===== src/rtl/multicycle_ctrl.sv =====
// Multicycle CPU control FSM: IF/ID/EX/MEM/HALT sequencing, ID-stage decode, retired-instruction count.
// Optional MEM_WAIT_EN: lw/sw hold MEM until mem_ready; otherwise MEM is always one cycle.
module multicycle_ctrl #(
  parameter int unsigned OPW      = 4,
  parameter int unsigned ALUW     = 3,
  parameter int unsigned CNTW     = 16,
  parameter int unsigned SKIP_MEM = 1
) (
  input  logic            clock,
  input  logic            reset,
  input  logic            run,
  input  logic [OPW-1:0]  opcode,
  input  logic            mem_ready,
  output logic [1:0]      pc_ctrl,
  output logic            reg_write,
  output logic            reg_dst,
  output logic            alu_src,
  output logic            branch,
  output logic            jump,
  output logic            mem_write,
  output logic            mem_read,
  output logic            mem_to_reg,
  output logic [ALUW-1:0] alu_sel,
  output logic [2:0]      state,
  output logic            illegal,
  output logic [CNTW-1:0] instr_count
);

  typedef enum logic [2:0] {
    StIf   = 3'd0,
    StId   = 3'd1,
    StEx   = 3'd2,
    StMem  = 3'd3,
    StHalt = 3'd4
  } state_e;

  typedef enum logic [2:0] {
    ClsNone, ClsAlu, ClsLoad, ClsStore, ClsBranch, ClsJump
  } class_e;

  typedef struct packed {
    logic            reg_dst;
    logic            alu_src;
    logic [ALUW-1:0] alu_sel;
    logic            reg_write;
    logic            mem_read;
    logic            mem_write;
    logic            mem_to_reg;
    logic            branch;
    logic            jump;
  } ctrl_t;

  localparam logic [ALUW-1:0] AluSub = ALUW'(1);
  localparam logic [ALUW-1:0] AluSlt = ALUW'(2);
  localparam logic [ALUW-1:0] AluAnd = ALUW'(4);

  state_e          state_q, state_d;
  class_e          class_q, class_d, dec_class;
  logic            illegal_q, illegal_d;
  logic [CNTW-1:0] count_q, count_d;
  logic [OPW-1:0]  op_hi;
  logic            dec_legal, dec_halt;
  ctrl_t           dec, ctrl;

  assign op_hi = opcode >> 4;

  always_comb begin
    dec       = '0;
    dec_class = ClsNone;
    dec_legal = 1'b0;
    dec_halt  = 1'b0;
    if (op_hi == '0) begin
      dec_legal = 1'b1;
      case (opcode[3:0])
        4'd0: begin dec.reg_dst = 1'b1; dec.reg_write = 1'b1; dec_class = ClsAlu; end
        4'd1: begin
          dec.reg_dst = 1'b1; dec.reg_write = 1'b1; dec.alu_sel = AluSub; dec_class = ClsAlu;
        end
        4'd2: begin
          dec.reg_dst = 1'b1; dec.reg_write = 1'b1; dec.alu_sel = AluSlt; dec_class = ClsAlu;
        end
        4'd3: begin
          dec.alu_src = 1'b1; dec.reg_write = 1'b1; dec.mem_read = 1'b1;
          dec.mem_to_reg = 1'b1; dec_class = ClsLoad;
        end
        4'd4: begin dec.alu_src = 1'b1; dec.mem_write = 1'b1; dec_class = ClsStore; end
        4'd5: begin dec.alu_sel = AluSub; dec.branch = 1'b1; dec_class = ClsBranch; end
        4'd6: begin dec.alu_src = 1'b1; dec.reg_write = 1'b1; dec_class = ClsAlu; end
        4'd7: begin
          dec.alu_src = 1'b1; dec.reg_write = 1'b1; dec.alu_sel = AluAnd; dec_class = ClsAlu;
        end
        4'd8, 4'd9, 4'd10: begin dec.jump = 1'b1; dec_class = ClsJump; end
        4'd15: dec_halt = 1'b1;
        default: dec_legal = 1'b0;
      endcase
    end
  end

  always_comb begin
    state_d   = state_q;
    class_d   = class_q;
    illegal_d = illegal_q;
    count_d   = count_q;
    pc_ctrl   = 2'd0;
    ctrl      = '0;
    unique case (state_q)
      StId: begin
        ctrl = dec;
        if (dec_halt || !dec_legal) begin
          state_d   = StHalt;
          class_d   = ClsNone;
          illegal_d = illegal_q | ~dec_legal;
        end else begin
          state_d = StEx;
          class_d = dec_class;
          count_d = count_q + CNTW'(1);
        end
      end
      StEx: state_d = (SKIP_MEM != 0 && class_q == ClsAlu) ? StIf : StMem;
      StMem: begin
`ifdef MEM_WAIT_EN
        if ((class_q == ClsLoad || class_q == ClsStore) && !mem_ready) begin
          state_d = StMem;
        end else begin
          pc_ctrl = 2'd2;
          state_d = StIf;
        end
`else
        pc_ctrl = 2'd2;
        state_d = StIf;
`endif
      end
      StHalt: state_d = StHalt;
      // IF, plus the unreachable encodings 5-7 which behave as IF
      default: begin
        if (run) begin
          pc_ctrl = 2'd1;
          state_d = StId;
        end else begin
          state_d = StIf;
        end
      end
    endcase
    if (reset) begin
      pc_ctrl = 2'd0;
      ctrl    = '0;
    end
  end

`ifndef MEM_WAIT_EN
  logic unused_mem_ready;
  assign unused_mem_ready = mem_ready;
`endif

  always_ff @(posedge clock) begin
    if (reset) begin
      state_q   <= StIf;
      class_q   <= ClsNone;
      illegal_q <= 1'b0;
      count_q   <= '0;
    end else begin
      state_q   <= state_d;
      class_q   <= class_d;
      illegal_q <= illegal_d;
      count_q   <= count_d;
    end
  end

  assign reg_dst     = ctrl.reg_dst;
  assign alu_src     = ctrl.alu_src;
  assign alu_sel     = ctrl.alu_sel;
  assign reg_write   = ctrl.reg_write;
  assign mem_read    = ctrl.mem_read;
  assign mem_write   = ctrl.mem_write;
  assign mem_to_reg  = ctrl.mem_to_reg;
  assign branch      = ctrl.branch;
  assign jump        = ctrl.jump;
  assign state       = state_q;
  assign illegal     = illegal_q;
  assign instr_count = count_q;

endmodule


===== config.mk =====
export PLATFORM = ihp-sg13g2
export DESIGN_NAME = multicycle_ctrl
export DESIGN_NICKNAME = d
export VERILOG_FILES = /design/src/rtl/multicycle_ctrl.sv
export SDC_FILE = /design/constraint.sdc
export NUM_CORES = 1
export LEC_CHECK = 0
export BUFFER_PORTS_ARGS = -buffer_cell sg13g2_buf_2
export CAP_MARGIN = 20
export CORE_MARGIN = 20
export CORE_UTILIZATION = 54
export CTS_BUF_LIST = sg13g2_buf_4 sg13g2_buf_8 sg13g2_buf_16
export DETAILED_ROUTE_END_ITERATION = 7
export PLACE_DENSITY = 0.82
export RECOVER_POWER = 25
export SLEW_MARGIN = 20
export SYNTH_ARGS = -nofsm -noshare
export SYNTH_HDL_FRONTEND = slang
export SYNTH_SLANG_ARGS = --single-unit

===== constraint.sdc =====
create_clock -name clock -period 1.45 [get_ports clock]
set_input_delay 0.435 -clock clock [delete_from_list [all_inputs] [get_ports clock]]
set_output_delay 0.435 -clock clock [all_outputs]
set_load 0.05 [all_outputs]

Word level (Yosys, flattened, before mapping)
Index checks and enable logic that the tools add are counted.
W data, S select, Z words.
- muxes and demuxes: 21
- add/subtract/negate cells: 1
- equal/unequal tests: 16
- reduce and logical (&&, ||, !) cells: 13
- bitwise gates (word level): 3
- operators by type and width (operator ; number):
    $mux W11 ; 2
    $add A16 B1 Y16 const B ; 1
    $eq A4 B3 Y1 const B ; 4
    $eq A4 B4 Y1 const B ; 4
    $pmux W3 S5 ; 1
    $pmux W3 S4 ; 1
    $reduce_or A12 Y1 ; 1
    $mux W1 ; 11
    $pmux W3 S3 ; 1
    $reduce_or A3 Y1 ; 3
    $eq A4 B2 Y1 const B ; 2
    $eq A3 B1 Y1 const B ; 2
    $eq A3 B2 Y1 const B ; 2
    $mux W3 ; 2
    $reduce_or A6 Y1 ; 1
    $reduce_or A5 Y1 ; 1
    $eq A4 B1 Y1 const B ; 1
    $logic_not A4 Y1 ; 1
    $mux W2 ; 2
    $pmux W2 S2 ; 1
    $reduce_and A2 Y1 ; 2
    $reduce_or A4 Y1 ; 1
    $eq A3 B3 Y1 const B ; 1
    $not A1 Y1 ; 2
    4 further kinds ; 4
- input bits: 8
- register bits after elaboration: 23
- output and inout port bits: 33
- word-level logic and storage cells: 58

Logic depth before layout (Yosys ltp)
Gate-level depths: netlist (run 1).
- word-level depth: 7
- depth in mapped cells: 6

Least setup slack after synthesis (run 1)
No wires, ideal clock.
- kind: reg-to-output
- start: register state_q[0], in the netlist state[0]
- end: output mem_to_reg
- arrival time: 1.737 ns
- required time: 1.015 ns
- path slack: -0.722 ns
- path buffers: 1
- stages on the path, launching flop included: 6
- cell sequence: dfrbpq_1 -> nor2b_2 -> nand2_1 -> or3_1 -> nor3_1 -> buf_1
- word-level cells in the longest chain between the ends: 3
- ends and longest elaborated chain (item ; RTL line ; source):
    start, declared ; 57 ; state_e state_q, state_d;
    start signal, assigned ; 157 ; state_q <= StIf;
    start signal, assigned ; 162 ; state_q <= state_d;
    $eq A3 B1 Y1 ; 106 ; unique case (state_q)
    $mux W11 ; 106 ;
    $mux W11 ; 144 ; if (reset) begin
    end, declared ; 22 ; output logic mem_to_reg,
Every way passes these cells.

Worst setup path in the final report (run 1)
- start: input opcode[3]
- end: output alu_sel[1]
- word-level cells in the longest chain between the ends: 5
- elaborated cells between the ends (all ways): 8
- classes of those cells: 4 x eq/ne; 3 x mux; 1 x reduce/logical
- ends and longest elaborated chain (item ; RTL line ; source):
    start, declared ; 12 ; input logic [OPW-1:0] opcode,
    $eq A4 B3 Y1 or $eq A4 B1 Y1 (tied branches) ; 74 ; case (opcode[3:0])
    $reduce_or A2 Y1 (no source line) ; - ;
    $pmux W3 S3 * ; 74 ;
    $mux W11 * ; 106 ;
    $mux W11 * ; 144 ;
    end, declared ; 23 ; output logic [ALUW-1:0] alu_sel,
Mark *: on every way between the ends. The rest lies on a longest branch, timed or not.

==> qor.yml, run 1 <==
cells_and_area:
  drive_gt1_share_pct: 23.0
  fin_nets: 277
  fill_cells: 224
  diodes: 0
  area_delta_synth_final_pct: 35.0
  utilization_pct: 76.6
floorplan:
  rows: 18
  io_pins: 41
  taps: 0
  die_w_um: 111
  fp.coreArea_mm2: 0.00480
  initial_core_util_pct: 56.7
  dieArea_mm2: 0.0123
  die_h_um: 111
hold_path:
  hp-start: "illegal"
  holdPathStages: 2
  worstHoldPathType: "flop to flop"
  hold-path-endpoint: "illegal"
critical_path:
  worstPathMaxFanout: 4
  critical_path_class: "primary input to primary output"
  regToRegEndpoint: "instr_count[10]"
  reg2reg_depth: 5
  critPathArrivalTime_ns: 1.09
  cp.required_ns: 1.02
  cp-end-kind: "primary output"
  crit_path_start_kind: "primary input"
  r2r-start: "instr_count[3]"
  ff2ff_setup_slack_ns: 0.17
logic_synthesis:
  synth_cells: 180
  ys_warn_count: 1
  synthesis.area_mm2: 0.00272
  ys_seq_elements: 23
  ys_types: 31
  ys_seq_area_share_pct: 41.4
  synth.avg_cell_area_um2: 15.1
  ys.flop_type: "dfrbpq_1"
clock_network:
  cts.sink_count: 23
  cts_root_buffer: "buf_4"
  cts_tree: "done"
  hold_buffers: 0
  clk_latency_ns: 0.20
  htree_levels: 2
  cts.path.max_buffers: 2
  clkTransAtPathRegs_ns: 0.05
  cts_buffers: 5
timing:
  finalHoldViolCount: 0
  setup_viol: 7
  drv_fanout: 0
  max_freq_mhz: 656
  rsz0062_at_grt: "true"
  whs_ns: 0.299
  worst_pin_slew_ns: 0.253
  maxSlewHeadroom_pct: 89.9
  min_period_ns: 1.53
  finalCritPeriodShare_pct: 105
  setup_tns_ns: -0.363
  worst_slack_ns: -0.0750
  drv_slew: 0
  finClkSkew_ns: 0.00889
global_routing:
  grtUsageTotal_pct: 6.54
  grt_pass1_vias: 1395
  grt_pass1_wl_mm: 8.96
  antenna_found_initial: 0
  grt-ovfl-total: 0
  grt_max_degree: 9
status:
  status: "finished with violations"
  violations: "negative setup slack"
detailed_routing:
  drtIter0Drc: 107
  vias: 1455
  ant_nets: 0
  wl_per_cell_um: 21.6
  post-route-drc-count: 0
  routed_wl_mm: 5.83
  vias_per_cell: 5.39
  dr.pass1.iters: 4
placement:
  dp_hpwl_mm: 4.30
  gp_congestion: 0.511
  port_buffers: 39
  dpl_worst_slack_ns: -0.114
pwr:
  p_leak_uw: 0.0928
  power-per-cell-area_mw_per_mm2: 377
  power_uw: 1390
  vdd_ir_drop_max_mv: 9.24
job:
  drv_cap: 0
## stage by stage
stage	cell area, um2	std cells
3_3_place_gp	3350	257
2_1_floorplan	3010	202
5_1_grt	3680	270
6_report	3680	270
4_1_cts	3610	269
3_5_place_dp	3350	257
## worst max-delay path, stage by stage
cell and delay (ns):
buf_2 0.06, buf_1 0.09, or3_1 0.20, nor4_2 0.16
buf_8 0.14
## area by class of cell
type                            instances  area [um2]  area share [%]
Tie cell                               23         167            4.54
Multi-Input combinational cell        133        1460            39.7
Timing Repair Buffer                   73         775            21.1
Sequential cell                        23        1130            30.8
Inverter                               10        54.4            1.48
Clock buffer                            5        72.6            1.97
Clock inverter                          3        16.3           0.444
## synth_stat cells (5+ instances only)
library cell / instances / area [um2]
mux2_1: 14 / 254
nor4_1: 8 / 87.1
buf_1: 6 / 43.5
nor2b_1: 14 / 127
dfrbpq_1: 23 / 1130
inv_1: 10 / 54.4
a21oi_1: 7 / 63.5
nand3_1: 5 / 45.4
nor2_1: 27 / 196
nor3_1: 10 / 90.7
nand2_1: 14 / 102
## per-layer routing
metal	track usage, %	wire [um]	up-vias
Metal5	0	0	-
Metal1	-	-	785
Metal4	0.432	266	0
Metal2	19.0	3430	638
Metal3	8.27	2130	32
## cell usage in the layout, fill, tap and decap left out, drive strengths merged
cell type / n
xor2: 1
xnor2: 2
nor2b: 15
mux2: 14
or3: 3
or2: 1
tiehi: 23
and3: 1
nor2: 27
buf: 78
inv: 13
o21ai: 4
nand4: 3
nand2b: 4
a21oi: 8
and4: 1
a22oi: 2
nor4: 12
dfrbpq: 23
nand2: 14
nor3: 10
nand3: 5
and2: 3
nand3b: 2
a221oi: 1
## state kept, by name, summed over array words and instances, names as in the netlist
| register | count |
|---|---|
| class_q | 3 |
| illegal | 1 |
| instr_count | 16 |
| state | 3 |
## where the power goes
part           switching, uW  internal, uW  total, uW
combinational            134          78.8        213
sequential              9.16           885        894
clock                    145           134        279
total                    288          1100       1390
## worst max path at each step
| stage | end | startpoint | cells past startpoint |
|---|---|---|---|
| after global placement | mem_write | reset | 5 |
| final | alu_sel[1] | opcode[3] | 5 |
| after floorplan | mem_to_reg | reset | 5 |
| after CTS | mem_read | state[0] | 5 |
| after global routing | alu_sel[1] | state[0] | 5 |
| after detailed placement | mem_write | reset | 5 |
## cell families (layout without fill, tap and decap cells)
logic type,after synthesis,count (layout),share of synthesized area [%]
and+or+nand+nor,101,101,34.6
DFF,23,23,41.4
buffers and inverters,23,91,7.26
AOI/OAI and AO/OA,15,15,5.53
muxes,14,14,9.33
xor gates and xnor gates,3,3,1.60
other,1,23,0.266
## what timing repair did
action                     4_1_cts  5_1_grt
setup buffers                    4        2
pin swaps                        5        2
resized for setup               21       14
setup endpoints to repair       11       13
cloned                           0        0
Note: power is estimated with default switching activity, not from simulation.
==> run 2, diff against run 1 <==
--- a/config.mk
+++ b/config.mk
@@ -7,7 +7,6 @@
 export LEC_CHECK = 0
 export BUFFER_PORTS_ARGS = -buffer_cell sg13g2_buf_2
 export CAP_MARGIN = 20
-export CORE_MARGIN = 20
 export CORE_UTILIZATION = 54
 export CTS_BUF_LIST = sg13g2_buf_4 sg13g2_buf_8 sg13g2_buf_16
 export DETAILED_ROUTE_END_ITERATION = 7
==> run 2 against run 1 <==
- combinational power about the same
- largest cell class unchanged
- the flow still finishes with violations (negative setup slack)
- clock-buffer cell count unchanged
- critical path depth stayed put
- critical path type unchanged
==> qor.yml, run 2 (synthesis gave the netlist of run 1 again) <==
timing:
  finClkSkew_ns: 0.00614  # -0.00275 ns
  worst_pin_slew_ns: 0.348  # +0.0951 ns
  setup_viol: 5  # -2
  finalCritPeriodShare_pct: 105  # -0.46 points
  maxSlewHeadroom_pct: 86.1  # -3.8 points
  max_freq_mhz: 659  # +0.43%
  finalHoldViolCount: 0  # unchanged
  drv_slew: 0  # unchanged
  min_period_ns: 1.52  # -0.00660 ns
  worst_slack_ns: -0.0684  # +0.00660 ns
  rsz0062_at_grt: "true"
  whs_ns: 0.297  # -0.00180 ns
  drv_fanout: 0  # unchanged
floorplan:
  taps: 0  # unchanged
  fp.coreArea_mm2: 0.00480  # unchanged
  rows: 18  # unchanged
  dieArea_mm2: 0.0112  # -8.8%
  initial_core_util_pct: 56.7  # unchanged
  io_pins: 41  # unchanged
  die_h_um: 106  # -4.5%
  die_w_um: 106  # -4.5%
global_routing:
  antenna_found_initial: 0  # unchanged
  grt-ovfl-total: 0  # unchanged
  grtUsageTotal_pct: 6.72  # +0.19 points
  grt_pass1_vias: 1494  # +7.1%
  grt_pass1_wl_mm: 8.52  # -4.9%
  grt_max_degree: 9  # unchanged
critical_path:
  cp-end-kind: "primary output"
  path_delay_family: "simple AND/OR/NAND/NOR gates"
  r2r-start: "state[0]"
  crit_top_cell: "buf_2"
  reg2reg_depth: 10  # +5
  critical_path_class: "primary input to primary output"
  cp_num_cells: 5  # unchanged
  path_buf_inv: 3  # unchanged
  worstPathMaxFanout: 3  # -1
  ff2ff_setup_slack_ns: 0.08  # -0.09 ns
  cp_cell_sequence: "buf_2 > buf_2 > or3_1 > nor3_2 > buf_8"
  crit_path_start_kind: "primary input"
  critPathArrivalTime_ns: 1.08  # about the same
  slowest_delay_ns: 0.19  # about the same
  regToRegEndpoint: "instr_count[11]"
  cpMaxStageDelayCell: "or3_1"
  cp.required_ns: 1.02  # about the same
cells_and_area:
  final_cell_area_mm2: 0.00377  # +2.6%
  area_delta_synth_final_pct: 38.4
  layout_common_cells: "buf_2 (35), buf_1 (32), nor2_1 (24), tiehi (23), dfrbpq_1 (21)"
  diodes: 0  # unchanged
  finalNonFillerCells: 277  # +2.6%
  final_common_cell: "buf_2"
  drive_gt1_share_pct: 28.5  # +5.6 points
  fill_cells: 203  # -9.4%
  multiInputGateArea_mm2: 0.00153  # +4.7%
  fin_nets: 284  # +2.5%
  largest_register_ffs: 16  # unchanged
  regArea_mm2: 0.00113  # -0.16%
  utilization_pct: 78.5  # +2.0 points
pwr:
  p_comb_share_pct: 15.3  # about the same
  clkPwrFrac_pct: 20.1  # about the same
  p_sw_share_pct: 20.7  # -0.12 points
  vdd_ir_drop_max_mv: 3.64  # -61%
  power-per-cell-area_mw_per_mm2: 366  # -2.8%
  seq_power_share_pct: 64.6  # about the same
  p_leak_uw: 0.0909  # -2.0%
  power.internal_uw: 1100  # -0.13%
  power_switching_uw: 286  # -0.88%
placement:
  place_area_mm2: 0.00335  # about the same
  place_inst: 258  # +0.39%
  gp_congestion: 0.497  # -2.6%
  dpl_worst_slack_ns: -0.0804  # +0.0335 ns
  port_buffers: 39  # unchanged
  dp_hpwl_mm: 4.02  # -6.4%
detailed_routing:
  wl_per_cell_um: 20.1  # -7.1%
  wl_metal3_mm: 2.06  # -3.5%
  dr.pass1.iters: 4  # unchanged
  post-route-drc-count: 0  # unchanged
  vias: 1448  # -0.48%
  vias_per_cell: 5.23  # -3.0%
  routedLengthmetal2_mm: 3.30  # -4.0%
  ant_nets: 0  # unchanged
  metal4RoutedLength_um: 200  # -25%
  routed_wl_mm: 5.56  # -4.7%
  drtIter0Drc: 121  # +13%
status:
  status: "finished with violations"
  violations: "negative setup slack"
clock_network:
  cts_buffers: 5  # unchanged
  htree_levels: 2  # unchanged
  cts_root_buffer: "buf_4"
  clk_latency_ns: 0.19  # about the same
  cts.path.max_buffers: 2  # unchanged
  cts.sink_count: 23  # unchanged
  clkTransAtPathRegs_ns: 0.05  # about the same
  cts_tree: "done"
  hold_buffers: 0  # unchanged
hold_path:
  hp-start: "class_q[0]"
  worstHoldPathType: "flop to flop"
  hold-path-endpoint: "class_q[0]"
  holdPathStages: 2  # unchanged
job:
  drv_cap: 0  # unchanged
-- run 2: changes by cell type in the layout (fill, tap and decap cells not counted) --
| cell | previous run | this run |
|---|---|---|
| nor4_2 | 6 | 12 |
| nor2_2 | 2 | 3 |
| buf_1 | 36 | 32 |
| nor2_1 | 25 | 24 |
| dfrbpq_1 | 20 | 21 |
| dfrbpq_2 | 3 | 2 |
| nor4_1 | 6 | 0 |
| buf_8 | 10 | 7 |
| buf_2 | 21 | 35 |
-- run 2: final cells by class --
type | count | area share, %
clock inverters | 3 | 0.433
clock buffers | 5 | 1.92
multi-input cells | 133 | 40.5
repair buffers | 80 | 21.3
tie cells | 23 | 4.43
inverters | 10 | 1.44
flip-flops and latches | 23 | 30.0
-- run 2: worst max-delay path by stage --
stage	from	to	slack [ns]
2_1_floorplan	reset	mem_to_reg	-0.27
4_1_cts	state[0]	mem_read	-0.05
6_report	opcode[3]	mem_read	-0.07
3_5_place_dp	opcode[3]	mem_write	-0.08
3_3_place_gp	opcode[3]	mem_write	-0.08
5_1_grt	state[0]	mem_read	-0.11
-- run 2: what timing repair did --
item                       CTS  global route
pin swaps                    4             9
resized for setup           17            23
setup endpoints to repair   12            21
setup buffers                5             6
-- run 2: routing by layer --
| metal | track usage [%] | vias to the layer above | share of wire [%] |
|---|---|---|---|
| Metal1 | - | 800 | - |
| Metal2 | 18.1 | 612 | 59 |
| Metal3 | 9.86 | 36 | 37 |
| Metal4 | 0 | 0 | 3.6 |
| Metal5 | 0 | - | 0 |
-- run 2: stage by stage --
step	total power (uW)	setup TNS [ns]
6_report	1380	-0.254
5_1_grt	1430	-0.842
4_1_cts	1370	-0.147
3_5_place_dp	1090	-0.440
3_3_place_gp	1080	-0.383
2_1_floorplan	1050	-1.14
-- run 2: worst reg2reg max path, stage by stage, from the launching register on --
cell and delay, ns:
dfrbpq_2 0.20, nor2b_2 0.11, buf_1 0.07, buf_1 0.06, buf_1 0.06, buf_1 0.08, nand3_1 0.12, buf_4 0.12
buf_1 0.08, nor4_2 0.16, mux2_1 0.20
-- run 2: power groups by stage --
stage | logic, uW | registers [uW] | clock network (uW)
3_3_place_gp | 178 | 906 | 0
2_1_floorplan | 118 | 928 | 0
3_5_place_dp | 182 | 906 | 0
6_report | 211 | 892 | 278
4_1_cts | 197 | 892 | 284
5_1_grt | 233 | 893 | 308
==> run 3, diff against run 2 <==
--- a/config.mk
+++ b/config.mk
@@ -7,6 +7,7 @@
 export LEC_CHECK = 0
 export BUFFER_PORTS_ARGS = -buffer_cell sg13g2_buf_2
 export CAP_MARGIN = 20
+export CORE_MARGIN = 20
 export CORE_UTILIZATION = 54
 export CTS_BUF_LIST = sg13g2_buf_4 sg13g2_buf_8 sg13g2_buf_16
 export DETAILED_ROUTE_END_ITERATION = 7
==> constraint.sdc (replaced) <==
create_clock -name clock -period 1.45 [get_ports clock]
set_input_delay 0.0725 -clock clock [delete_from_list [all_inputs] [get_ports clock]]
set_output_delay 0.0725 -clock clock [all_outputs]
set_load 0.05 [all_outputs]
==> run 3 against run 2 <==
- the run now ends clean
- non-clock buffer count decreased by 24
- global-route usage decreased by 0.73 points
- flip-flop and latch count unchanged
- critical path depth increased by 1
- hold slack got worse by 0.25 ns
- critical path type is now flop to primary output
- highest routed layer unchanged
- via count decreased by 5.8%
- die area increased by 9.7%
==> qor.yml, run 3 (synthesis gave the netlist of run 1 again) <==
hold_path:
  worstHoldPathType: "primary input to flop"
detailed_routing:
  wl_per_cell_um: 19.9  # -0.80%
  routed_wl_mm: 4.99  # -10%
  vias_per_cell: 5.43  # +4.0%
  vias: 1364  # -5.8%
  post-route-drc-count: 0  # unchanged
  drtIter0Drc: 75  # -38%
  ant_nets: 0  # unchanged
  dr.pass1.iters: 4  # unchanged
pwr:
  p_sw_share_pct: 19.6  # -1.1 points
  p_comb_share_pct: 13.2  # -2.1 points
  power_uw: 1330  # -3.7%
  power_switching_uw: 261  # -8.6%
  clkPwrFrac_pct: 19.7  # -0.4 points
  power-per-cell-area_mw_per_mm2: 403  # +10%
  p_leak_uw: 0.102  # +13%
  power.internal_uw: 1070  # -2.4%
  vdd_ir_drop_max_mv: 2.82  # -23%
  seq_power_share_pct: 67.1  # +2.5 points
cells_and_area:
  largest_register_ffs: 16  # unchanged
  area_delta_synth_final_pct: 21.2
  layout_common_cells: "buf_1 (30), nor2_1 (27), buf_2 (26), dfrbpq_1 (23), tiehi (23)"
  diodes: 0  # unchanged
  drive_gt1_share_pct: 15.9  # -13 points
  final_cell_area_mm2: 0.00330  # -12%
  fin_nets: 260  # -8.5%
  final_common_cell: "buf_1"
floorplan:
  die_h_um: 111  # +4.7%
  initial_core_util_pct: 56.7  # unchanged
  fp.coreArea_mm2: 0.00480  # unchanged
  dieArea_mm2: 0.0123  # +9.7%
  rows: 18  # unchanged
  taps: 0  # unchanged
  io_pins: 41  # unchanged
  die_w_um: 111  # +4.7%
placement:
  dp_hpwl_mm: 4.08  # +1.5%
  port_buffers: 39  # unchanged
  place_area_mm2: 0.00324  # -3.5%
  gp_congestion: 0.515  # +3.6%
timing:
  max_freq_mhz: 785  # +19%
  setup_viol: 0  # -5
  min_period_ns: 1.27  # -0.245 ns
  drv_slew: 0  # unchanged
  finalCritPeriodShare_pct: 87.8  # -17 points
  drv_fanout: 0  # unchanged
  setup_tns_ns: 0  # +0.254 ns
  whs_ns: 0.0501  # -0.247 ns
  finClkSkew_ns: 0.00534  # -0.000809 ns
  finalHoldViolCount: 0  # unchanged
  maxSlewHeadroom_pct: 90.5  # +4.4 points
  worst_pin_slew_ns: 0.238  # -0.110 ns
  rsz0062_at_grt: "false"
global_routing:
  grt-ovfl-total: 0  # unchanged
  grt_max_degree: 9  # unchanged
  grt_pass1_vias: 1375  # -8.0%
  antenna_found_initial: 0  # unchanged
  grtUsageTotal_pct: 5.99  # -0.73 points
  grt_pass1_wl_mm: 8.29  # -2.7%
clock_network:
  cts_tree: "done"
  cts.sink_count: 23  # unchanged
  cts.path.max_buffers: 2  # unchanged
  htree_levels: 2  # unchanged
  clkTransAtPathRegs_ns: 0.04  # about the same
  post-cts-setup-buffer-count: 0  # -5
  clk_latency_ns: 0.19  # about the same
  cts_root_buffer: "buf_4"
  cts_buffers: 5  # unchanged
critical_path:
  slowest_delay_ns: 0.19  # about the same
  cpMaxStageDelayCell: "dfrbpq_1"
  path_delay_family: "simple AND/OR/NAND/NOR gates"
  cp_cell_sequence: "buf_1 > nand2b_1 > nor4_2 > nand2_1 > nor3_1 > buf_2"
  critPathArrivalTime_ns: 1.20  # +0.12 ns
  worstPathMaxFanout: 7  # +4
  cp-end-kind: "primary output"
  crit_path_start_kind: "flop"
  critical_path_class: "flop to primary output"
  path_buf_inv: 2  # -1
  cp.required_ns: 1.38  # +0.36 ns
job:
  drv_cap: 0  # unchanged
status:
  status: "finished clean"
run 3: cell count changes in the layout (fill, tap and decap cells not counted), moves of 3 or more:
| cell | change |
|---|---|
| buf_4 | -6 |
| nand2_2 | -3 |
| nand2_1 | +3 |
| nor4_2 | -6 |
| buf_2 | -9 |
| nor4_1 | +6 |
| buf_8 | -7 |
| nor2_1 | +3 |
| nor2_2 | -3 |
run 3: area by class of cell:
| type | count | area [um2] |
|---|---|---|
| fillers | 263 | 1500 |
| multi-input cells | 133 | 1420 |
| flip-flops and latches | 23 | 1130 |
| repair buffers | 56 | 454 |
| tie cells | 23 | 167 |
| clock buffers | 5 | 72.6 |
| inverters | 10 | 54.4 |
| clock inverters | 1 | 5.44 |
run 3: per-stage QoR:
step | util (%) | worst slack [ns] | cells
CTS | 69.0 | 0.0745 | 251
detailed placement | 67.4 | 0.268 | 245
finish | 68.7 | 0.177 | 251
global route | 68.7 | 0.0719 | 251
global placement | 67.4 | 0.267 | 245
floorplan | - | -0.106 | 202
run 3: repair_timing:
action                     CTS  global route
setup endpoints to repair    0             1
resized for setup            0             1
hold buffers                 0             0
run 3: per-layer routing:
layer,global-route usage (%),wire length (um),vias up
Metal5,0,0,-
Metal4,0,139,0
Metal3,8.62,2000,30
Metal2,16.4,2860,587
Metal1,-,-,747
run 3: power by group through the flow:
stage	logic, uW	registers, uW	clock network (uW)
after global routing	197	893	287
after floorplan	106	927	0
after global placement	171	903	0
after detailed placement	174	903	0
after CTS	175	892	269
final	176	892	262
run 3: worst paths after layout:
check	startpoint	endpoint	slack [ns]	cells after the start
max	state[0]	mem_write	0.18	6
min	reset	illegal	0.05	2
max reg2reg	instr_count[3]	instr_count[15]	0.26	5
min reg2reg	illegal	illegal	0.29	2
